The PDK used here is ASAP7 with modified .lib files: the timing, capacitance and power values were changed, while the .lef, .gds and wire RC files are unchanged. All results below are for the modified .lib, and differ from what the original PDK gives.

--- config.mk ---
export PLATFORM = asap7
export DESIGN_NAME = adder_arbiter
export DESIGN_NICKNAME = d
export VERILOG_FILES = /design/src/rtl/adder_arbiter.sv
export SDC_FILE = /design/constraint.sdc
export NUM_CORES = 1
export LEC_CHECK = 0
export BC_NLDM_LIB_FILES = /design/modified/asap7sc7p5t_AO_RVT_FF_nldm_211120.lib /design/modified/asap7sc7p5t_INVBUF_RVT_FF_nldm_220122.lib /design/modified/asap7sc7p5t_OA_RVT_FF_nldm_211120.lib /design/modified/asap7sc7p5t_SIMPLE_RVT_FF_nldm_211120.lib /design/modified/asap7sc7p5t_SEQ_RVT_FF_nldm_220123.lib
export BUFFER_PORTS_ARGS = -buffer_cell BUFx2_ASAP7_75t_R
export CORE_AREA = 1.2 1.2 14.7 14.9
export CORNER = BC
export DETAILED_ROUTE_END_ITERATION = 10
export DIE_AREA = 0 0 15.9 16.1
export PLACE_DENSITY = 0.76
export SKIP_LAST_GASP = 1
export SYNTH_ARGS = -nofsm -noshare
export SYNTH_HDL_FRONTEND = slang
export SYNTH_SLANG_ARGS = --single-unit
--- constraint.sdc ---
# times in ps, capacitances in fF
create_clock -name clock -period 375 [get_ports clock]
set_input_delay 56.25 -clock clock [delete_from_list [all_inputs] [get_ports clock]]
set_output_delay 56.25 -clock clock [all_outputs]
set_load 2 [all_outputs]
--- src/rtl/adder_arbiter.sv ---
// Round-robin arbiter sharing one registered adder among N_REQ requesters.
// Define ADDER_ARBITER_CARRY_EN to add the registered carry-out port rsp_carry.
module adder_arbiter #(
   parameter int WIDTH = 32,
   parameter int N_REQ = 2
) (
   input  logic                   clock,
   input  logic                   reset,
   input  logic [N_REQ-1:0]       req_valid,
   output logic [N_REQ-1:0]       req_ready,
   input  logic [N_REQ*WIDTH-1:0] req_a,
   input  logic [N_REQ*WIDTH-1:0] req_b,
   output logic [N_REQ-1:0]       rsp_valid,
   input  logic [N_REQ-1:0]       rsp_ready,
`ifdef ADDER_ARBITER_CARRY_EN
   output logic                   rsp_carry,
`endif
   output logic [WIDTH-1:0]       rsp_sum
);

   localparam int IDX_W = $clog2(N_REQ);
   localparam logic [N_REQ-1:0] ONE = N_REQ'(1);
   localparam logic [0:0] ST_IDLE = 1'b0;
   localparam logic [0:0] ST_RESP = 1'b1;

   logic [0:0]       state_q, state_d;
   logic [IDX_W-1:0] ptr_q, ptr_d;
   logic [IDX_W-1:0] grant_q, grant_d;
   logic [WIDTH-1:0] sum_q, sum_d;

   logic             found;
   logic [IDX_W-1:0] grant_idx;
   logic [WIDTH-1:0] sel_a, sel_b, sum_acc;
   logic             rsp_take;

`ifdef ADDER_ARBITER_CARRY_EN
   logic carry_q, carry_d, carry_acc;
   assign rsp_carry = carry_q;
`endif

   // First valid requester at or above ptr, wrapping past the top index.
   always_comb begin
      int cand;
      logic [IDX_W-1:0] idx_c;
      found     = 1'b0;
      grant_idx = ptr_q;
      cand      = 0;
      idx_c     = '0;
      for (int k = 0; k < N_REQ; k++) begin
         cand = int'(ptr_q) + k;
         if (cand >= N_REQ) cand = cand - N_REQ;
         idx_c = IDX_W'(cand);
         if (!found && req_valid[idx_c]) begin
            found     = 1'b1;
            grant_idx = idx_c;
         end
      end
   end

   always_comb begin
      sel_a = '0;
      sel_b = '0;
      for (int i = 0; i < N_REQ; i++) begin
         if (IDX_W'(i) == grant_idx) begin
            sel_a = req_a[i*WIDTH +: WIDTH];
            sel_b = req_b[i*WIDTH +: WIDTH];
         end
      end
`ifdef ADDER_ARBITER_CARRY_EN
      {carry_acc, sum_acc} = {1'b0, sel_a} + {1'b0, sel_b};
`else
      sum_acc = sel_a + sel_b;
`endif
   end

   assign rsp_valid = (state_q == ST_RESP) ? (ONE << grant_q) : '0;
   assign rsp_sum   = sum_q;
   assign rsp_take  = |(rsp_valid & rsp_ready);

   // The pointer only advances when a response completes, never on acceptance.
   always_comb begin
      state_d   = state_q;
      ptr_d     = ptr_q;
      grant_d   = grant_q;
      sum_d     = sum_q;
      req_ready = '0;
`ifdef ADDER_ARBITER_CARRY_EN
      carry_d   = carry_q;
`endif
      case (state_q)
         ST_IDLE: begin
            if (found && !reset) begin
               req_ready = ONE << grant_idx;
               grant_d   = grant_idx;
               sum_d     = sum_acc;
`ifdef ADDER_ARBITER_CARRY_EN
               carry_d   = carry_acc;
`endif
               state_d   = ST_RESP;
            end
         end
         default: begin
            if (rsp_take) begin
               state_d = ST_IDLE;
               ptr_d   = (grant_q == IDX_W'(N_REQ - 1)) ? '0 : grant_q + IDX_W'(1);
            end
         end
      endcase
   end

   always_ff @(posedge clock) begin
      if (reset) begin
         state_q <= ST_IDLE;
         ptr_q   <= '0;
         grant_q <= '0;
         sum_q   <= '0;
`ifdef ADDER_ARBITER_CARRY_EN
         carry_q <= 1'b0;
`endif
      end else begin
         state_q <= state_d;
         ptr_q   <= ptr_d;
         grant_q <= grant_d;
         sum_q   <= sum_d;
`ifdef ADDER_ARBITER_CARRY_EN
         carry_q <= carry_d;
`endif
      end
   end

endmodule
--- asap7_excerpts/config.mk ---
# Some lines of asap7/config.mk
# The design's config.mk overrides what is set with ?=.
export DONT_USE_CELLS          = *x1p*_ASAP7* *xp*_ASAP7*
export DONT_USE_CELLS          += SDF* ICG*
export PLACE_DENSITY ?= 0.60
export MIN_ROUTING_LAYER       ?= M2
export MIN_CLK_ROUTING_LAYER   ?= M4
export MAX_ROUTING_LAYER       ?= M7
--- asap7_excerpts/tech.lef ---
# Some lines of asap7/lef/asap7_tech_1x_201209.lef
LAYER M2
  TYPE ROUTING ;
  DIRECTION HORIZONTAL ;
  WIDTH 0.018 ;
  PITCH 0.045 0.036 ;
END M2
LAYER M3
  TYPE ROUTING ;
  DIRECTION VERTICAL ;
  PITCH 0.036 ;
  WIDTH 0.018 ;
END M3
LAYER M4
  TYPE ROUTING ;
  DIRECTION HORIZONTAL ;
  PITCH 0.048 ;
  WIDTH 0.024 ;
END M4
LAYER M5
  TYPE ROUTING ;
  DIRECTION VERTICAL ;
  PITCH 0.048 ;
  WIDTH 0.024 ;
END M5
LAYER M6
  TYPE ROUTING ;
  DIRECTION HORIZONTAL ;
  PITCH 0.064 ;
  WIDTH 0.032 ;
END M6
LAYER M7
  TYPE ROUTING ;
  DIRECTION VERTICAL ;
  PITCH 0.064 ;
  WIDTH 0.032 ;
  TYPE ROUTING ;
  DIRECTION VERTICAL ;
END M7
# Some lines of asap7/lef/asap7sc7p5t_28_R_1x_220121a.lef
SITE asap7sc7p5t
  CLASS CORE ;
  SIZE 0.054 BY 0.270 ;
END asap7sc7p5t
--- asap7_excerpts/setRC.tcl ---
# Some lines of asap7/setRC.tcl
# Resistance in kohm and capacitance in fF, per um of wire. Final timing uses extracted values instead.
set_layer_rc -layer M2 -resistance 4.62311E-02 -capacitance 1.84542E-01
set_layer_rc -layer M3 -resistance 3.63251E-02 -capacitance 1.53955E-01
set_layer_rc -layer M4 -resistance 2.03083E-02 -capacitance 1.89434E-01
set_layer_rc -layer M5 -resistance 1.93005E-02 -capacitance 1.71593E-01
set_layer_rc -layer M6 -resistance 1.18619E-02 -capacitance 1.76146E-01
set_layer_rc -layer M7 -resistance 1.25311E-02 -capacitance 1.47030E-01
set_wire_rc -signal -resistance 3.23151E-02 -capacitance 1.73323E-01
set_wire_rc -clock -resistance 5.13971E-02 -capacitance 1.44549E-01
--- asap7_excerpts/modified/cells.lib ---
/* modified .lib: these are not the original PDK's values */
/* An excerpt, not the whole library; the values are the modified ones that the flow read. It holds,
   for a selection of cell families, the type with the most total area after synthesis of run 1. It
   also covers part of the worst setup path after synthesis of run 1. Delay tables are given for
   some arcs of that path, cut to the rows and columns near its slews and loads. Where several
   tables fit an arc's edges, the slowest sets its delay; tables that set no delay on this path are
   left out. The other tables are samples, cut to their first index points. All files have the units
   and conditions of the first. Everything else is left out. */
/* /design/modified/asap7sc7p5t_AO_RVT_FF_nldm_211120.lib (modified) */
library (asap7sc7p5t_AO_RVT_FF_nldm_211120) {
  delay_model : table_lookup;
  capacitive_load_unit (1,ff);
  leakage_power_unit : "1pW";
  time_unit : "1ps";
  voltage_unit : "1V";
  nom_voltage : 0.77;
  lu_table_template (delay_template_7x7_x1) {
    variable_1 : input_net_transition;
    variable_2 : total_output_net_capacitance;
  }
  power_lut_template (power_template_7x7_x1) {
    variable_1 : input_transition_time;
    variable_2 : total_output_net_capacitance;
  }
  cell (AO21x1_ASAP7_75t_R) {
    area : 0.08748;
    leakage_power () {
      value : 95.1375;
    }
    pin (Y) {
      direction : output;
      function : "(A1 * A2) + (B)";
      internal_power () {
        related_pin : "B";
        when : "(!A1 * !A2)";
        rise_power (power_template_7x7_x1) {
          index_1 ("5, 10");
          index_2 ("0.72, 1.44");
          values ( \
            "0.139511, 0.146074", \
            "0.132812, 0.138212" \
          );
        }
      }
    }
    pin (A1) {
      direction : input;
      capacitance : 0.675809;
    }
    pin (A2) {
      direction : input;
      capacitance : 0.691249;
    }
    pin (B) {
      direction : input;
      capacitance : 0.691565;
    }
  }
  cell (AO221x1_ASAP7_75t_R) {
    area : 0.1458;
    pin (Y) {
      direction : output;
      function : "(A1 * A2) + (B1 * B2) + (C)";
      timing () {
        related_pin : "C";
        timing_sense : positive_unate;
        timing_type : combinational;
        when : "(A1 * !A2 * !B1 * !B2)";
        cell_rise (delay_template_7x7_x1) {
          index_1 ("20, 40, 80");
          index_2 ("0.72, 1.44");
          values ( \
            "16.1049, 18.1138", \
            "19.6789, 21.7469", \
            "24.3827, 26.5585" \
          );
        }
      }
    }
    pin (A1) {
      direction : input;
      capacitance : 0.571594;
    }
    pin (A2) {
      direction : input;
      capacitance : 0.534331;
    }
    pin (B1) {
      direction : input;
      capacitance : 0.621774;
    }
    pin (B2) {
      direction : input;
      capacitance : 0.585969;
    }
    pin (C) {
      direction : input;
      capacitance : 0.582509;
    }
  }
}
/* /design/modified/asap7sc7p5t_INVBUF_RVT_FF_nldm_220122.lib (modified) */
library (asap7sc7p5t_INVBUF_RVT_FF_nldm_211120) {
  lu_table_template (delay_template_7x7_x1) {
    variable_1 : input_net_transition;
    variable_2 : total_output_net_capacitance;
  }
  cell (BUFx2_ASAP7_75t_R) {
    area : 0.0729;
    leakage_power () {
      value : 73.062;
    }
    pin (Y) {
      direction : output;
      function : "A";
    }
    pin (A) {
      direction : input;
      capacitance : 0.588583;
    }
  }
  cell (BUFx3_ASAP7_75t_R) {
    area : 0.08748;
    pin (Y) {
      direction : output;
      function : "A";
      timing () {
        related_pin : "A";
        timing_sense : positive_unate;
        timing_type : combinational;
        cell_rise (delay_template_7x7_x1) {
          index_1 ("5, 10");
          index_2 ("5.76, 11.52, 23.04");
          values ( \
            "10.9946, 14.6086, 21.6007", \
            "12.0118, 15.6206, 22.6137" \
          );
        }
      }
    }
    pin (A) {
      direction : input;
      capacitance : 0.707383;
    }
  }
  cell (INVx1_ASAP7_75t_R) {
    area : 0.04374;
    leakage_power () {
      value : 38.161;
    }
    pin (Y) {
      direction : output;
      function : "!A";
    }
    pin (A) {
      direction : input;
      capacitance : 0.881994;
    }
  }
  cell (INVx2_ASAP7_75t_R) {
    area : 0.05832;
    pin (Y) {
      direction : output;
      function : "!A";
      timing () {
        related_pin : "A";
        timing_sense : negative_unate;
        timing_type : combinational;
        cell_rise (delay_template_7x7_x1) {
          index_1 ("5, 10");
          index_2 ("1.44, 2.88, 5.76");
          values ( \
            "4.05966, 5.67315, 8.88399", \
            "5.21028, 7.07929, 10.2342" \
          );
        }
      }
    }
    pin (A) {
      direction : input;
      capacitance : 1.70338;
    }
  }
}
/* /design/modified/asap7sc7p5t_OA_RVT_FF_nldm_211120.lib (modified) */
library (asap7sc7p5t_OA_RVT_FF_nldm_211120) {
  lu_table_template (delay_template_7x7_x1) {
    variable_1 : input_net_transition;
    variable_2 : total_output_net_capacitance;
  }
  power_lut_template (power_template_7x7_x1) {
    variable_1 : input_transition_time;
    variable_2 : total_output_net_capacitance;
  }
  cell (OA211x2_ASAP7_75t_R) {
    area : 0.11664;
    leakage_power () {
      value : 118.66;
    }
    pin (Y) {
      direction : output;
      function : "(A1 * B * C) + (A2 * B * C)";
      timing () {
        related_pin : "A1";
        timing_sense : positive_unate;
        timing_type : combinational;
        cell_rise (delay_template_7x7_x1) {
          index_1 ("5, 10, 20, 40");
          index_2 ("1.44, 2.88");
          values ( \
            "17.0359, 19.5743", \
            "18.2853, 20.7394", \
            "20.6906, 23.2044", \
            "24.6412, 27.1899" \
          );
        }
      }
      internal_power () {
        related_pin : "C";
        when : "(!A1 * A2 * B)";
        rise_power (power_template_7x7_x1) {
          index_1 ("5, 10");
          index_2 ("1.44, 2.88, 5.76");
          values ( \
            "0.261221, 0.26805, 0.27856", \
            "0.258798, 0.265396, 0.275997" \
          );
        }
      }
    }
    pin (A1) {
      direction : input;
      capacitance : 0.573636;
    }
    pin (A2) {
      direction : input;
      capacitance : 0.604644;
    }
    pin (B) {
      direction : input;
      capacitance : 0.463238;
    }
    pin (C) {
      direction : input;
      capacitance : 0.474097;
    }
  }
}
/* /design/modified/asap7sc7p5t_SIMPLE_RVT_FF_nldm_211120.lib (modified) */
library (asap7sc7p5t_SIMPLE_RVT_FF_nldm_250407) {
  lu_table_template (delay_template_7x7) {
    variable_1 : input_net_transition;
    variable_2 : total_output_net_capacitance;
  }
  cell (AND3x1_ASAP7_75t_R) {
    area : 0.08748;
    cell_leakage_power : 72.865;
    leakage_power () {
      value : 72.865;
    }
    pin (Y) {
      direction : output;
      function : "(A * B * C)";
    }
    pin (A) {
      direction : input;
      capacitance : 0.614123;
    }
    pin (B) {
      direction : input;
      capacitance : 0.5757;
    }
    pin (C) {
      direction : input;
      capacitance : 0.606692;
    }
  }
  cell (AND5x1_ASAP7_75t_R) {
    area : 0.11664;
    pin (Y) {
      direction : output;
      function : "(A * B * C * D * E)";
      timing () {
        related_pin : "D";
        timing_sense : positive_unate;
        timing_type : combinational;
        cell_rise (delay_template_7x7) {
          index_1 ("10, 20");
          index_2 ("5.76, 11.52, 23.04");
          values ( \
            "34.0725, 46.5003, 70.2775", \
            "35.1052, 47.5172, 71.2959" \
          );
        }
      }
    }
    pin (A) {
      direction : input;
      capacitance : 0.531834;
    }
    pin (B) {
      direction : input;
      capacitance : 0.489777;
    }
    pin (C) {
      direction : input;
      capacitance : 0.488448;
    }
    pin (D) {
      direction : input;
      capacitance : 0.488146;
    }
    pin (E) {
      direction : input;
      capacitance : 0.526781;
    }
  }
  cell (FAx1_ASAP7_75t_R) {
    area : 0.20412;
    pin (CON) {
      direction : output;
      function : "(!A * !B) + (!A * !CI) + (!B * !CI)";
      timing () {
        related_pin : "B";
        timing_sense : negative_unate;
        timing_type : combinational;
        when : "(!A * CI)";
        cell_rise (delay_template_7x7) {
          index_1 ("5, 10, 20, 40");
          index_2 ("1.44, 2.88");
          values ( \
            "23.1464, 32.3456", \
            "24.855, 34.1241", \
            "28.4827, 37.8186", \
            "35.7869, 45.4992" \
          );
        }
      }
    }
    pin (SN) {
      direction : output;
      function : "(A * B * !CI) + (A * !B * CI) + (!A * B * CI) + (!A * !B * !CI)";
    }
    pin (A) {
      direction : input;
      capacitance : 2.6767;
    }
    pin (B) {
      direction : input;
      capacitance : 2.93699;
    }
    pin (CI) {
      direction : input;
      capacitance : 2.16319;
    }
  }
  cell (MAJx2_ASAP7_75t_R) {
    area : 0.13122;
    cell_leakage_power : 135.031;
    leakage_power () {
      value : 135.031;
    }
    pin (Y) {
      direction : output;
      function : "(A * B) + (A * C) + (B * C)";
    }
    pin (A) {
      direction : input;
      capacitance : 0.864717;
    }
    pin (B) {
      direction : input;
      capacitance : 1.63842;
    }
    pin (C) {
      direction : input;
      capacitance : 1.41095;
    }
  }
  cell (NAND2x1_ASAP7_75t_R) {
    area : 0.08748;
    cell_leakage_power : 76.6739;
    leakage_power () {
      value : 76.6739;
    }
    pin (Y) {
      direction : output;
      function : "(!A) + (!B)";
      timing () {
        related_pin : "A";
        timing_sense : negative_unate;
        timing_type : combinational;
        cell_rise (delay_template_7x7) {
          index_1 ("5, 10, 20");
          index_2 ("0.72, 1.44, 2.88");
          values ( \
            "5.27336, 6.6349, 9.28152", \
            "6.38791, 7.75758, 10.4222", \
            "8.36012, 9.98981, 12.7595" \
          );
        }
      }
    }
    pin (A) {
      direction : input;
      capacitance : 1.25162;
    }
    pin (B) {
      direction : input;
      capacitance : 1.25344;
    }
  }
  cell (NOR2x1_ASAP7_75t_R) {
    area : 0.08748;
    cell_leakage_power : 57.7999;
    leakage_power () {
      value : 57.7999;
    }
    pin (Y) {
      direction : output;
      function : "(!A * !B)";
      timing () {
        related_pin : "A";
        timing_sense : negative_unate;
        timing_type : combinational;
        cell_rise (delay_template_7x7) {
          index_1 ("5, 10");
          index_2 ("0.72, 1.44");
          values ( \
            "7.82545, 10.0042", \
            "9.23107, 11.4793" \
          );
        }
      }
    }
    pin (A) {
      direction : input;
      capacitance : 1.14391;
    }
    pin (B) {
      direction : input;
      capacitance : 1.1594;
    }
  }
  cell (OR3x1_ASAP7_75t_R) {
    area : 0.08748;
    cell_leakage_power : 70.6225;
    leakage_power () {
      value : 70.6225;
    }
    pin (Y) {
      direction : output;
      function : "(A) + (B) + (C)";
      timing () {
        related_pin : "A";
        timing_sense : positive_unate;
        timing_type : combinational;
        cell_rise (delay_template_7x7) {
          index_1 ("5, 10, 20");
          index_2 ("0.72, 1.44");
          values ( \
            "7.18958, 8.68759", \
            "8.20238, 9.70229", \
            "9.58579, 11.1073" \
          );
        }
      }
    }
    pin (A) {
      direction : input;
      capacitance : 0.817119;
    }
    pin (B) {
      direction : input;
      capacitance : 0.766484;
    }
    pin (C) {
      direction : input;
      capacitance : 0.807835;
    }
  }
  cell (XOR2x2_ASAP7_75t_R) {
    area : 0.16038;
    cell_leakage_power : 156.143;
    leakage_power () {
      value : 156.143;
    }
    pin (Y) {
      direction : output;
      function : "(A * !B) + (!A * B)";
      timing () {
        related_pin : "B";
        timing_sense : non_unate;
        timing_type : combinational;
        cell_rise (delay_template_7x7) {
          index_1 ("20, 40");
          index_2 ("1.44, 2.88");
          values ( \
            "31.1875, 34.0733", \
            "36.0592, 38.9321" \
          );
        }
      }
    }
    pin (A) {
      direction : input;
      capacitance : 1.37424;
    }
    pin (B) {
      direction : input;
      capacitance : 1.4928;
    }
  }
}
/* /design/modified/asap7sc7p5t_SEQ_RVT_FF_nldm_220123.lib (modified) */
library (asap7sc7p5t_SEQ_RVT_FF_nldm_220123) {
  lu_table_template (delay_template_7x7) {
    variable_1 : input_net_transition;
    variable_2 : total_output_net_capacitance;
  }
  power_lut_template (passive_power_template_7x1) {
    variable_1 : input_transition_time;
  }
  cell (DFFHQNx1_ASAP7_75t_R) {
    area : 0.2916;
    leakage_power () {
      value : 120.558;
    }
    pin (QN) {
      direction : output;
      function : "IQN";
      timing () {
        related_pin : "CLK";
        timing_sense : non_unate;
        timing_type : rising_edge;
        cell_rise (delay_template_7x7) {
          index_1 ("5, 10");
          index_2 ("0.72, 1.44, 2.88");
          values ( \
            "22.2782, 24.4769, 28.0717", \
            "23.3163, 25.4887, 29.0877" \
          );
        }
      }
    }
    pin (CLK) {
      direction : input;
      capacitance : 0.631632;
      internal_power () {
        when : "(!D * !QN)";
        fall_power (passive_power_template_7x1) {
          index_1 ("5, 10, 20");
          values ( \
            "0.481759, 0.47787, 0.474409" \
          );
        }
      }
    }
    pin (D) {
      direction : input;
      capacitance : 0.751833;
    }
    ff (IQN,IQNN) {
      clocked_on : "CLK";
      next_state : "!D";
    }
  }
}
# results with the modified .lib
* Word level (Yosys, flattened, before mapping)
Index checks and enable logic that the tools add are counted.
** Word-level totals
- Register bits :: 35
- Bits of input ports :: 134
- Logic and storage cells :: 43
** Cells by class
- Add/sub/neg operators :: 5
- $lt $le $gt $ge :: 4
- Shift-type cells :: 2
- Mux-type cells :: 19
- Bitwise logic cells :: 2
- Reductions and logical operators :: 7
** Operator list (count)
- 2-to-1 mux 32 bit :: 2
- adder 32 bit :: 1
- 2-to-1 mux 1 bit :: 14
- 2-to-1 mux 2 bit :: 3
- less-than comparator 1 x 2 -> 1 bit (second input constant) :: 2
- AND reduction 2 bit :: 2
- << shifter 1 x 1 -> 2 bit (first input constant) :: 2
- adder 1 x 1 -> 2 bit (second input constant) :: 1
- bitwise AND 2 bit :: 1
- >= comparator 1 x 2 -> 1 bit (second input constant) :: 1
- >= comparator 2 bit (second input constant) :: 1
- logical AND 1 bit :: 2
- zero test 1 bit :: 2
- OR reduction 2 bit :: 1
- subtractor 1 bit (second input constant) :: 2
- adder 1 bit (second input constant) :: 1
- NOT 1 bit :: 1

* Longest topological paths before layout
Gate-level depths: netlist of run 1.
- Depth after elaboration :: 11
- Mapped depth :: 16
- Depth with buffers taken out :: 13

* Least setup slack after synthesis of run 1
OpenSTA, ideal clock, no wires.
- Path kind :: input to register
- Start point :: input req_valid[0]
- End point :: register sum_q[30] (netlist: rsp_sum[30])
- Library setup time :: 7.5 ps
- Data arrival time :: 330.2 ps
- Data required time :: 367.5 ps
- Path slack :: 37.3 ps
- Stages :: 15
- Path buffers :: 2
- Cell sequence :: INVx2 > BUFx3 > BUFx2 > AO211x2 > AND4x1 > INVx1 > FAx1 > AO221x1 > AND5x1 > OA211x2 > AO32x1 > AO21x1 > AOI221x1 > XOR2x2 > OAI22x1
** On the way
- Longest elaborated chain between the ends :: 8
- Elaborated cells on any way between the ends :: 15
- Those cells by class :: add/sub (1); mux (10); reduce/logical (4)
** Ends and longest elaborated chain
- start, declared :: line 9 : input logic [N_REQ-1:0] req_valid,
- 2-to-1 mux 1 bit (implied by the code) (2 in a row) :: line 53 : if (!found && req_valid[idx_c]) begin
- 2-to-1 mux 1 bit :: line 53
- zero test 1 bit :: line 53
- logical AND 1 bit :: line 53
- 2-to-1 mux 1 bit :: line 53
- 2-to-1 mux 32 bit or logical AND 1 bit (tied branches) :: line 64, 92
- adder 32 bit or AND reduction 2 bit (tied branches)
- end signal, assigned :: line 124 : sum_q <= sum_d;
- end, declared :: line 29 : logic [WIDTH-1:0] sum_q, sum_d;
Parallel ways exist; a longest one is shown, timed or not. The select of a mux whose other input is x is not followed.
A chain may end at the register's enable or synchronous reset.

* Worst setup path after layout of run 1
- Start point :: register ptr_q
- End point :: register sum_q[18] (netlist: rsp_sum[18])
** On the way
- Longest elaborated chain between the ends :: 10
- Elaborated cells on any way between the ends :: 22
- Those cells by class :: add/sub (4); order compare (2); mux (12); reduce/logical (4)
** Ends and longest elaborated chain
- start, declared :: line 27 : logic [IDX_W-1:0] ptr_q, ptr_d;
- start signal, assigned :: line 122 : ptr_q <= ptr_d;
- >= comparator 1 x 2 -> 1 bit or subtractor 1 bit (tied branches) :: line 51 : if (cand >= N_REQ) cand = cand - N_REQ;
- 2-to-1 mux 1 bit :: line 51
- 2-to-1 mux 1 bit (implied by the code) (2 in a row) :: line 53
- 2-to-1 mux 1 bit :: line 53
- zero test 1 bit :: line 53
- logical AND 1 bit :: line 53
- 2-to-1 mux 1 bit :: line 53
- 2-to-1 mux 32 bit or logical AND 1 bit (tied branches) :: line 64, 92
- adder 32 bit or AND reduction 2 bit (tied branches)
Parallel ways exist; a longest one is shown, timed or not. The select of a mux whose other input is x is not followed.

* Use of the excerpt's cells after synthesis of run 1
** Cells by type
- DFFHQNx1 :: count 35, area of all instances 10.206 sq um
- OA211x2 :: count 75, area of all instances 8.748 sq um
- AO21x1 :: count 79, area of all instances 6.911 sq um
- AND3x1 :: count 75, area of all instances 6.561 sq um
- XOR2x2 :: count 32, area of all instances 5.132 sq um
- OR3x1 :: count 53, area of all instances 4.636 sq um
- BUFx2 :: count 57, area of all instances 4.155 sq um
- INVx1 :: count 92, area of all instances 4.024 sq um
- MAJx2 :: count 23, area of all instances 3.018 sq um
- NAND2x1 :: count 26, area of all instances 2.274 sq um
- AO221x1 :: count 11, area of all instances 1.604 sq um
- NOR2x1 :: count 14, area of all instances 1.225 sq um
- BUFx3 :: count 12, area of all instances 1.050 sq um
- FAx1 :: count 1, area of all instances 0.204 sq um
- AND5x1 :: count 1, area of all instances 0.117 sq um
- INVx2 :: count 2, area of all instances 0.117 sq um
- other types (27) :: count 299, area of all instances 37.383 sq um
- all cells :: count 887, area of all instances 97.365 sq um

* Worst setup path after synthesis of run 1, arc by arc
OpenSTA, ideal clock, no wires.
** Start of the path
- Path kind :: input to register
- Arrival at the input port :: 56.2 ps
** Arc by arc
- INVx2 :: timing arc A to Y, edges fall to rise, input transition 0.0 ps, output load 2.66 fF, arc delay 4.1 ps, arrival at the output 60.3 ps
- BUFx3 :: timing arc A to Y, edges rise to rise, input transition 6.8 ps, output load 7.98 fF, arc delay 12.8 ps, arrival at the output 73.1 ps
- BUFx2 :: timing arc A to Y, edges rise to rise, input transition 12.9 ps, output load 6.73 fF, arc delay 15.6 ps, arrival at the output 88.6 ps
- AO211x2 :: timing arc A1 to Y, edges rise to rise, input transition 15.6 ps, output load 0.58 fF, arc delay 19.8 ps, arrival at the output 108.4 ps
- AND4x1 :: timing arc C to Y, edges rise to rise, input transition 6.4 ps, output load 2.42 fF, arc delay 21.5 ps, arrival at the output 129.9 ps
- INVx1 :: timing arc A to Y, edges rise to fall, input transition 15.9 ps, output load 2.94 fF, arc delay 11.0 ps, arrival at the output 141.0 ps
- FAx1 :: timing arc B to CON, edges fall to rise, input transition 14.6 ps, output load 1.84 fF, arc delay 29.1 ps, arrival at the output 170.1 ps
- AO221x1 :: timing arc C to Y, edges rise to rise, input transition 45.1 ps, output load 1.06 fF, arc delay 21.3 ps, arrival at the output 191.3 ps
- AND5x1 :: timing arc D to Y, edges rise to rise, input transition 10.6 ps, output load 1.27 fF, arc delay 24.4 ps, arrival at the output 215.8 ps
- OA211x2 :: timing arc A1 to Y, edges rise to rise, input transition 12.1 ps, output load 1.96 fF, arc delay 19.7 ps, arrival at the output 235.4 ps
- AO32x1 :: timing arc A3 to Y, edges rise to rise, input transition 10.4 ps, output load 3.91 fF, arc delay 25.0 ps, arrival at the output 260.5 ps
- AO21x1 :: timing arc A2 to Y, edges rise to rise, input transition 25.1 ps, output load 1.04 fF, arc delay 15.9 ps, arrival at the output 276.4 ps
- AOI221x1 :: timing arc A1 to Y, edges rise to fall, input transition 9.0 ps, output load 1.48 fF, arc delay 15.2 ps, arrival at the output 291.6 ps
- XOR2x2 :: timing arc B to Y, edges fall to rise, input transition 22.5 ps, output load 1.17 fF, arc delay 31.2 ps, arrival at the output 322.8 ps
- OAI22x1 :: timing arc B1 to Y, edges rise to fall, input transition 9.2 ps, output load 0.75 fF, arc delay 7.4 ps, arrival at the output 330.2 ps
** End of the path
- Data arrival time :: 330.2 ps
- Data required time :: 367.5 ps
- Path slack :: 37.3 ps

# results with the modified .lib
==> qor.csv, run 1 <==
stage,metric,value,unit
timing,grt_setup_unrepaired,no,
clocking,post_cts_resized,0,
finish,area_growth,12.8,%
placed_design,hpwl,1.82,mm
floorplanning,die_w,15.9,um
synthesis,synth-main-ff-cell,DFFHQNx1,
timing,relSlewSlack,59.2,%
timing,finalSetupViolCount,0,
worst_setup_path,path_max_fanout,52,
synthesis,synthDistinctLibCells,43,
synthesis,ys_ff_latch,35,
clocking,cts.path.max_buffers,2,
timing,hold_ws,25.2,ps
route,wire_per_inst,2.01,um
finish,fin_util,60.5,%
finish,multi_input_area,76.6,um2
finish,ff_latch_area,10.2,um2
worst_setup_path,timing.rr.start,ptr_q$_SDFFE_PP0P_,
clocking,cts.clk_slew.worst_paths,12,ps
hold_path,min_path_cells,1,
timing,min_period_over_period,89.0,%
global_route,grt_start_max_net_pins,53,
clocking,cts_tree,done,
synthesis,synth-warning-count,1,
timing,hold_viol,0,
floorplanning,die_y,16.1,um
pwr,p_per_area,10800,nW/um2
synthesis,synth.area.top_cells,"DFFHQNx1 (10%), OA211x2 (9.0%), AO21x1 (7.1%)",
worst_setup_path,critPathKind,register to register,
route,first_iter_violations,256,
route,dr.pass1.iters,4,
route,routed_via_density,7.66,
clocking,cts.sinks,35,
placed_design,io_buffers,169,
timing,tns,0,ps
floorplanning,die-area,256,um2
route,drc,0,
worst_setup_path,critPathLaunch,ptr_q$_SDFFE_PP0P_,
worst_setup_path,reg2regPathDepth,14,
pwr,power.leakage,75.4,nW
global_route,first_global_vias,7601,
worst_setup_path,rrSetupSlack,41,ps
clocking,cts_root_buf,BUFx4,
synthesis,async_flop_share,0,%
worst_setup_path,crit_buf_inv,1,
worst_setup_path,cp_top_family,compound AO/OA/AOI/OAI gates,
synthesis,synth.largest_area_cell,DFFHQNx1,
worst_setup_path,timing.rr.end,rsp_sum[18]$_SDFFE_PP0P_,
route,vias,8515,
clocking,numCtsBuffers,5,
worst_setup_path,cp_slowest_cell,DFFHQNx1,
timing,max_freq,3.00,GHz
status,outcome,"finished, final reports clean",
synthesis,yosysMostFrequentCell,INVx1,
floorplanning,core_area,182,um2
worst_setup_path,crit_arrival,353,ps
placed_design,globalplace.congestion,0.599,
route,wl,2.24,mm
flow_run,drv_cap,0,
timing,slew_viol_final,0,
finish,layout-drive-gt1-share,51.9,%
synthesis,syn-num-nets,1022,
timing,fin_skew,1.42,ps
finish,fillers,1087,
floorplanning,initial_core_util,53.6,%
worst_setup_path,worstPathCellList,"BUFx6f, OR2x2, AO21x1, AND4x1, NAND2x1, FAx1, AO221x1, AND5x1, OA211x2, AO32x1, AND2x2, AO21x1, XNOR2x2, OAI22x1",
timing,min_period,334,ps
worst_setup_path,worstSetupEndpointType,register,
floorplanning,ioPinCount,170,
clocking,cts_setup_buffers,0,
synthesis,yosys-top-cells-count,"INVx1 (92), AO21x1 (79), AND3x1 (75), OA211x2 (75), BUFx2 (57)",
route,ant_nets,0,
synthesis,postSynthAreaPerCell,0.110,um2
finish,layout.nets,1146,
synthesis,synth_cells,887,
worst_setup_path,critPathMaxStageDelay,33,ps
timing,worst_slew_pin_slew,130,ps
worst_setup_path,crit_required,394,ps
global_route,grt_pass1_wl,3.47,mm
clocking,holdBufCountCts,0,
hold_path,hp-class,register to register,
pwr,vdd.ir_drop.worst,3.19,mV
synthesis,synth_top_cell_area_share,10.5,%
clocking,clk_latency,28,ps
synthesis,syn-cell-area,97.4,um2
synthesis,synth_seq_area_share,10.5,%
clocking,h-tree-depth,2,
worst_setup_path,crit_top_cell,AO21x1,
worst_setup_path,critPathLaunchType,register,
floorplanning,placementRows,50,
global_route,overflow,0,
worst_setup_path,cp-endpoint,rsp_sum[18]$_SDFFE_PP0P_,
global_route,track_usage,10.0,%
worst_setup_path,worst-path-stages,14,
finish,num_antenna_cells,0,
==> power breakdown <==
group | internal [mW] | switching (mW) | leakage (nW)
registers | 0.137 | 0.0282 | 4.52
clock network | 0.0450 | 0.0517 | 0.603
logic | 0.449 | 0.472 | 70.3
total | 0.631 | 0.552 | 75.4
==> cells in the final DEF, fill, tap and decap left out, types with 7 or more instances in the layout <==
cell,netlist,final
AND2x2,50,50
AND3x1,75,75
AND4x1,26,26
AO211x2,29,29
AO21x1,79,79
AO221x1,11,11
BUFx2,57,169
BUFx3,12,13
BUFx6f,2,13
DFFHQNx1,35,35
INVx1,92,92
MAJx2,23,23
NAND2x1,26,26
NOR2x1,14,14
OA211x2,75,75
OA21x2,30,30
OAI21x1,7,7
OAI22x1,18,18
OR2x2,44,44
OR3x1,53,53
OR4x1,27,27
XNOR2x2,25,25
XOR2x2,32,32
==> per-stage QoR <==
stage | instance area [um2] | std cells | setup slack [ps] | power [mW]
finish | 110 | 1112 | 41.2 | 1.18
global route | 110 | 1112 | 33.7 | 1.23
CTS | 110 | 1112 | 48.5 | 1.18
detailed placement | 109 | 1104 | 26.5 | 1.09
global placement | 109 | 1104 | 30.0 | 1.08
floorplan | 97.4 | 887 | 37.3 | 0.961
==> worst min path at each step <==
stage | endpoint | start
after floorplan | rsp_sum[19]$_SDFFE_PP0P_ | rsp_sum[19]$_SDFFE_PP0P_
after global routing | rsp_sum[25]$_SDFFE_PP0P_ | rsp_sum[25]$_SDFFE_PP0P_
after global placement | rsp_sum[15]$_SDFFE_PP0P_ | rsp_sum[15]$_SDFFE_PP0P_
final | rsp_sum[22]$_SDFFE_PP0P_ | rsp_sum[22]$_SDFFE_PP0P_
after detailed placement | rsp_sum[20]$_SDFFE_PP0P_ | rsp_sum[20]$_SDFFE_PP0P_
after CTS | rsp_sum[23]$_SDFFE_PP0P_ | rsp_sum[23]$_SDFFE_PP0P_
==> registers in the layout (all words and copies together) (netlist names) <==
name / cells
grant_q: 1
ptr_q: 1
rsp_sum: 32
state_q: 1
==> cells by family (layout without fill, tap and decap cells) <==
family / after synthesis / in the layout / share of synthesized area [%]
flops: 35 / 35 / 10.5
xor+xnor: 65 / 65 / 10.8
simple gates: 323 / 323 / 30.1
buf+inv: 171 / 296 / 10.9
fa+ha+maj: 24 / 24 / 3.31
compound gates: 269 / 269 / 34.4
==> area by class of cell <==
type	instances	area share (%)
inverters	95	3.85
well taps	100	2.65
multi-input cells	681	69.7
clock buffers	8	0.823
repair buffers	193	13.7
flip-flops and latches	35	9.29
==> layer usage <==
layer  wire, um  GRT usage (%)  up-vias
M7            0              0        -
M3          964           18.0      531
M4          263           2.85      104
M2          893           24.9     4445
M1            -              -     3433
M5          118           3.42        2
M6            0              0        0
Note: power is estimated with default switching activity, not from simulation.
==> run 2, diff against run 1 <==
- ABC_AREA: not set -> 1
- CORE_AREA: 1.2 1.2 14.7 14.9 -> 1.2 1.2 18.3 18.5
- DIE_AREA: 0 0 15.9 16.1 -> 0 0 19.5 19.7
- PLACE_DENSITY: 0.76 -> 0.52
# results with the modified .lib
==> qor.csv, run 2 <==
stage,metric,value,unit
status,outcome,"finished, final reports clean",
route,dr.pass1.iters,4,
timing,finalSetupViolCount,0,
finish,final_common_cell,NAND2x1,
global_route,m2_usage,18.7,%
worst_setup_path,critPathMaxStageDelay,25,ps
worst_setup_path,timing.rr.start,ptr_q$_SDFFE_PP0P_,
synthesis,synth_top_cell_area_share,35.3,%
hold_path,hp-class,register to register,
worst_setup_path,timing.rr.end,rsp_sum[28]$_SDFFE_PP0P_,
worst_setup_path,reg2regPathDepth,17,
finish,final_area,115,um2
finish,largest_reg_flops,32,
global_route,first_global_vias,7353,
timing,fin_skew,2.97,ps
global_route,grtUsagem4,2.41,%
placed_design,hpwl,2.11,mm
finish,layout-drive-gt1-share,24.0,%
route,drc,0,
worst_setup_path,worstPathCellList,"BUFx2, NAND2x1, NAND2x2, BUFx6f, NAND3x1, NAND2x1, OR2x2, NAND2x1, INVx1, NAND2x1, NOR2x1, AND2x2, AND2x2, NAND2x1, NAND2x1, AND2x2, OAI21x1, INVx1",
synthesis,synth-warning-count,1,
route,wl_m3,981,um
synthesis,yosysMostFrequentCell,NAND2x1,
clocking,cts_setup_buffers,0,
placed_design,dp_slack,65.4,ps
worst_setup_path,rrSetupSlack,76,ps
global_route,grtUsagem3,13.1,%
clocking,clk_latency,30,ps
timing,tns,0,ps
route,first_iter_violations,84,
synthesis,synth_seq_area_share,10.2,%
clocking,cts_root_buf,BUFx4,
clocking,cts_tree,done,
synthesis,synth.area.top_cells,"NAND2x1 (35%), NAND3x1 (13%), DFFHQNx1 (10%)",
worst_setup_path,crit_required,400,ps
placed_design,io_buffers,169,
clocking,cts.sinks,35,
route,wirelength_m2,1.10,mm
finish,final_cell_mix,"NAND2x1 (404), INVx1 (191), BUFx2 (169), NAND3x1 (84), AND2x2 (50)",
timing,slew_viol_final,0,
finish,fin_util,39.6,%
finish,area_growth,14.4,%
worst_setup_path,critPathLaunchType,primary input,
timing,worst_slack,72.8,ps
floorplanning,core_area,289,um2
synthesis,yosys.area_share.adder,0.204,%
placed_design,postPlaceCellArea,114,um2
global_route,globalRoute.busiestLayer,M2,
pwr,p_per_area,9470,nW/um2
worst_setup_path,cp_slowest_cell,NAND3x1,
pwr,power,1.08,mW
synthesis,async_flop_share,0,%
clocking,cts.path.max_buffers,2,
synthesis,synth_compound_area_share,15.8,%
clocking,cts.clk_slew.worst_paths,15,ps
flow_run,drv_cap,0,
timing,grt_setup_unrepaired,no,
route,dr_wl_m4,174,um
timing,min_period_over_period,80.6,%
clocking,numCtsBuffers,5,
timing,worst_slew_pin_slew,187,ps
floorplanning,die_y,19.7,um
route,wl,2.36,mm
synthesis,synth_xor_area_share,2.64,%
worst_setup_path,path_max_fanout,46,
worst_setup_path,crit_top_cell,NAND2x1,
worst_setup_path,worstSetupEndpointType,register,
placed_design,globalplace.congestion,0.582,
synthesis,postSynthAreaPerCell,0.0973,um2
timing,min_period,302,ps
pwr,vdd.ir_drop.worst,1.99,mV
clocking,h-tree-depth,2,
floorplanning,placementRows,63,
synthesis,synth.largest_area_cell,NAND2x1,
finish,layout.nets,1315,
floorplanning,die-area,384,um2
global_route,grt_start_max_net_pins,47,
synthesis,synth-main-ff-cell,DFFHQNx1,
timing,max_freq,3.31,GHz
timing,relSlewSlack,41.6,%
global_route,overflow,0,
synthesis,synth_comb_area_leader,simple AND/OR/NAND/NOR gates,
synthesis,syn-num-nets,1164,
timing,hold_viol,0,
route,routed_via_density,5.95,
synthesis,synthDistinctLibCells,24,
global_route,track_usage,7.41,%
floorplanning,die_w,19.5,um
floorplanning,ioPinCount,170,
synthesis,ys_ff_latch,35,
hold_path,min_path_cells,2,
route,vias,7776,
synthesis,synth-simple-area-share,59.2,%
worst_setup_path,critPathKind,primary input to register,
clocking,holdBufCountCts,0,
synthesis,yosys-top-cells-count,"NAND2x1 (404), INVx1 (191), NAND3x1 (84)",
pwr,power.leakage,75.7,nW
worst_setup_path,crit_arrival,327,ps
hold_path,min_from,rsp_sum[0]$_SDFFE_PP0P_,
finish,num_antenna_cells,0,
clocking,post_cts_resized,0,
hold_path,hold_path_end,rsp_sum[0]$_SDFFE_PP0P_,
floorplanning,initial_core_util,34.6,%
synthesis,syn-cell-area,100,um2
synthesis,synth_cells,1029,
global_route,grt_pass1_wl,3.71,mm
route,wire_per_inst,1.80,um
route,ant_nets,0,
run 2: worst max-delay path, delay by kind of cell:
family | cells | cell delay [ps]
AOI/OAI and AO/OA | 1 | 9
buffers and inverters | 4 | 44
and+or+nand+nor | 13 | 156
run 2: how the worst max path moves through the flow:
stage	slack (ps)	end	depth (start not counted)	startpoint
after global placement	66	rsp_sum[12]$_SDFFE_PP0P_	15	req_valid[0]
after detailed placement	65	rsp_sum[12]$_SDFFE_PP0P_	15	req_valid[0]
after CTS	98	rsp_sum[28]$_SDFFE_PP0P_	18	req_valid[0]
after global routing	72	rsp_sum[28]$_SDFFE_PP0P_	18	req_valid[0]
final	73	rsp_sum[28]$_SDFFE_PP0P_	18	req_valid[0]
after floorplan	91	rsp_sum[10]$_SDFFE_PP0P_	15	req_valid[0]
run 2: where the power goes:
| part | switching, mW | total (mW) | internal (mW) |
|---|---|---|---|
| Sequential | 0.0132 | 0.135 | 0.122 |
| Combinational | 0.551 | 0.855 | 0.303 |
| Clock | 0.0592 | 0.0940 | 0.0348 |
| Total | 0.624 | 1.08 | 0.460 |
run 2: area by class of cell:
cell class,instances,area [um2]
clock buffers,6,0.656
clock inverters,2,0.131
fillers,1697,175
inverters,191,8.35
multi-input cells,766,78.0
flip-flops and latches,35,10.2
well taps,126,3.67
repair buffers,181,13.5
run 2: logic make-up after synthesis:
family / after synthesis
compound gates: 147
simple gates: 602
buf+inv: 228
fa+ha+maj: 1
flops: 35
xor+xnor: 16
run 2: metrics by stage:
step / instances / hold WS, ps
2_1_floorplan: 1029 / 34.0
3_3_place_gp: 1299 / 33.5
3_5_place_dp: 1299 / 33.2
4_1_cts: 1307 / 33.7
5_1_grt: 1307 / 34.6
6_report: 1307 / 33.5
run 2: per-layer routing:
metal	part of all wire, %	up-vias
M1	-	3394
M2	47	4001
M3	42	291
M4	7.4	90
M5	4.3	0
M6	0	0
M7	0	-
==> run 3, diff against run 2 <==
- PLACE_DENSITY: 0.52 -> 0.54
- clock period: 375 -> 275 ps (I/O delays scaled with it)
# results with the modified .lib
==> qor.csv, run 3 (same netlist as run 2, synthesis figures left out) <==
stage,metric,value,unit
floorplanning,ioPinCount,170,
floorplanning,die_w,19.5,um
global_route,overflow,0,
clocking,cts_setup_buffers,0,
route,drc,0,
finish,layout-drive-gt1-share,25.4,%
worst_setup_path,critPathMaxStageDelay,31,ps
pwr,vdd.ir_drop.worst,2.73,mV
pwr,p_per_area,12800,nW/um2
clocking,cts.path.max_buffers,2,
flow_run,drv_cap,0,
worst_setup_path,critPathKind,register to register,
clocking,holdBufCountCts,0,
timing,hold_viol,0,
route,dr_wl_m4,170,um
worst_setup_path,worstSetupEndpointType,register,
placed_design,placed_cells,1321,
floorplanning,core_area,289,um2
placed_design,globalplace.congestion,0.573,
status,outcome,"finished, final reports clean",
route,wl_m3,1.03,mm
clocking,cts.sinks,35,
floorplanning,placementRows,63,
route,wire_per_inst,1.81,um
timing,finalSetupViolCount,0,
placed_design,hpwl,2.17,mm
clocking,cts_tree,done,
finish,num_antenna_cells,0,
worst_setup_path,crit_required,297,ps
route,ant_nets,0,
placed_design,postPlaceCellArea,116,um2
timing,relSlewSlack,64.7,%
worst_setup_path,timing.rr.end,rsp_sum[16]$_SDFFE_PP0P_,
worst_setup_path,cp_top_family,simple AND/OR/NAND/NOR gates,
finish,final_common_cell,NAND2x1,
finish,final_cell_mix,"NAND2x1 (404), INVx1 (191), BUFx2 (169), NAND3x1 (84), AND2x2 (50)",
hold_path,min_path_cells,3,
timing,grt_setup_unrepaired,no,
floorplanning,die_y,19.7,um
finish,fillers,1632,
worst_setup_path,worstPathCellList,"OR2x2, BUFx6f, BUFx6f, NAND3x1, NAND2x1, INVx1, NAND2x1, NAND2x1, NOR2x1, AND2x2, NAND2x1, NAND2x1, NAND2x1, NAND2x1, XOR2x2, AOI21x1",
hold_path,hold_path_end,ptr_q$_SDFFE_PP0P_,
route,dr.pass1.iters,4,
timing,worst_slew_pin_slew,113,ps
route,wirelength_m2,1.11,mm
placed_design,dp_slack,8.59,ps
hold_path,hp-class,primary input to register,
timing,min_period_over_period,90.8,%
global_route,track_usage,7.55,%
route,top_layer_used,M5,
timing,hold_ws,26.3,ps
finish,fin_util,40.4,%
clocking,cts.clk_slew.worst_paths,13,ps
clocking,cts_root_buf,BUFx4,
placed_design,io_buffers,169,
floorplanning,initial_core_util,34.6,%
worst_setup_path,critPathLaunchType,register,
global_route,grt_pass1_wl,3.74,mm
clocking,post_cts_resized,0,
timing,min_period,250,ps
route,first_iter_violations,134,
worst_setup_path,cp_slowest_cell,DFFHQNx1,
route,routed_via_density,5.96,
timing,fin_skew,1.70,ps
worst_setup_path,crit_arrival,271,ps
pwr,power,1.50,mW
clocking,h-tree-depth,2,
worst_setup_path,path_max_fanout,17,
timing,worst_slack,25.3,ps
global_route,first_global_vias,7439,
hold_path,min_from,rsp_ready[0],
finish,layout.nets,1337,
global_route,grt_start_max_net_pins,34,
route,wl,2.41,mm
worst_setup_path,crit_top_cell,NAND2x1,
clocking,clk_latency,29,ps
worst_setup_path,rrSetupSlack,25,ps
timing,slew_viol_final,0,
worst_setup_path,timing.rr.start,ptr_q$_SDFFE_PP0P_,
worst_setup_path,reg2regPathDepth,16,
pwr,power.leakage,78.2,nW
timing,tns,0,ps
finish,area_growth,16.9,%
clocking,numCtsBuffers,5,
finish,final_area,117,um2
floorplanning,die-area,384,um2
finish,final-instance-count-excl-fill,1329,
worst_setup_path,crit_buf_inv,3,
route,vias,7923,
finish,largest_reg_flops,32,
timing,max_freq,4.00,GHz
run 3: area by class of cell:
| type | instances | area (um2) | share of cell area, % |
|---|---|---|---|
| inverters | 191 | 8.35 | 7.14 |
| well taps | 126 | 3.67 | 3.14 |
| clock buffers | 6 | 0.612 | 0.523 |
| repair buffers | 203 | 16.1 | 13.7 |
| clock inverters | 2 | 0.146 | 0.125 |
| flip-flops and latches | 35 | 10.2 | 8.72 |
| multi-input cells | 766 | 78.0 | 66.6 |
run 3: per-layer routing:
metal / up-vias / GRT usage [%]
M1: 3436 / -
M2: 4108 / 19.0
M3: 297 / 13.7
M4: 82 / 2.17
M5: 0 / 1.97
M6: 0 / 0
M7: - / 0
run 3: power breakdown:
part	total (mW)	switching (mW)	leakage, nW	internal, mW
Combinational	1.19	0.758	73.3	0.428
Clock	0.126	0.0816	0.498	0.0446
Sequential	0.185	0.0183	4.44	0.167
run 3: worst max path at each step:
stage	startpoint	to	slack, ps	cells past startpoint
2_1_floorplan	req_valid[0]	rsp_sum[10]$_SDFFE_PP0P_	6	15
3_3_place_gp	req_valid[0]	rsp_sum[28]$_SDFFE_PP0P_	9	19
3_5_place_dp	req_valid[0]	rsp_sum[28]$_SDFFE_PP0P_	9	18
4_1_cts	ptr_q$_SDFFE_PP0P_	rsp_sum[28]$_SDFFE_PP0P_	30	17
5_1_grt	ptr_q$_SDFFE_PP0P_	rsp_sum[28]$_SDFFE_PP0P_	16	19
6_report	ptr_q$_SDFFE_PP0P_	rsp_sum[16]$_SDFFE_PP0P_	25	16
run 3: tightest hold or removal path, stage by stage:
cell and delay [ps]:
BUFx2 8, NAND2x1 7, AOI21x1 7
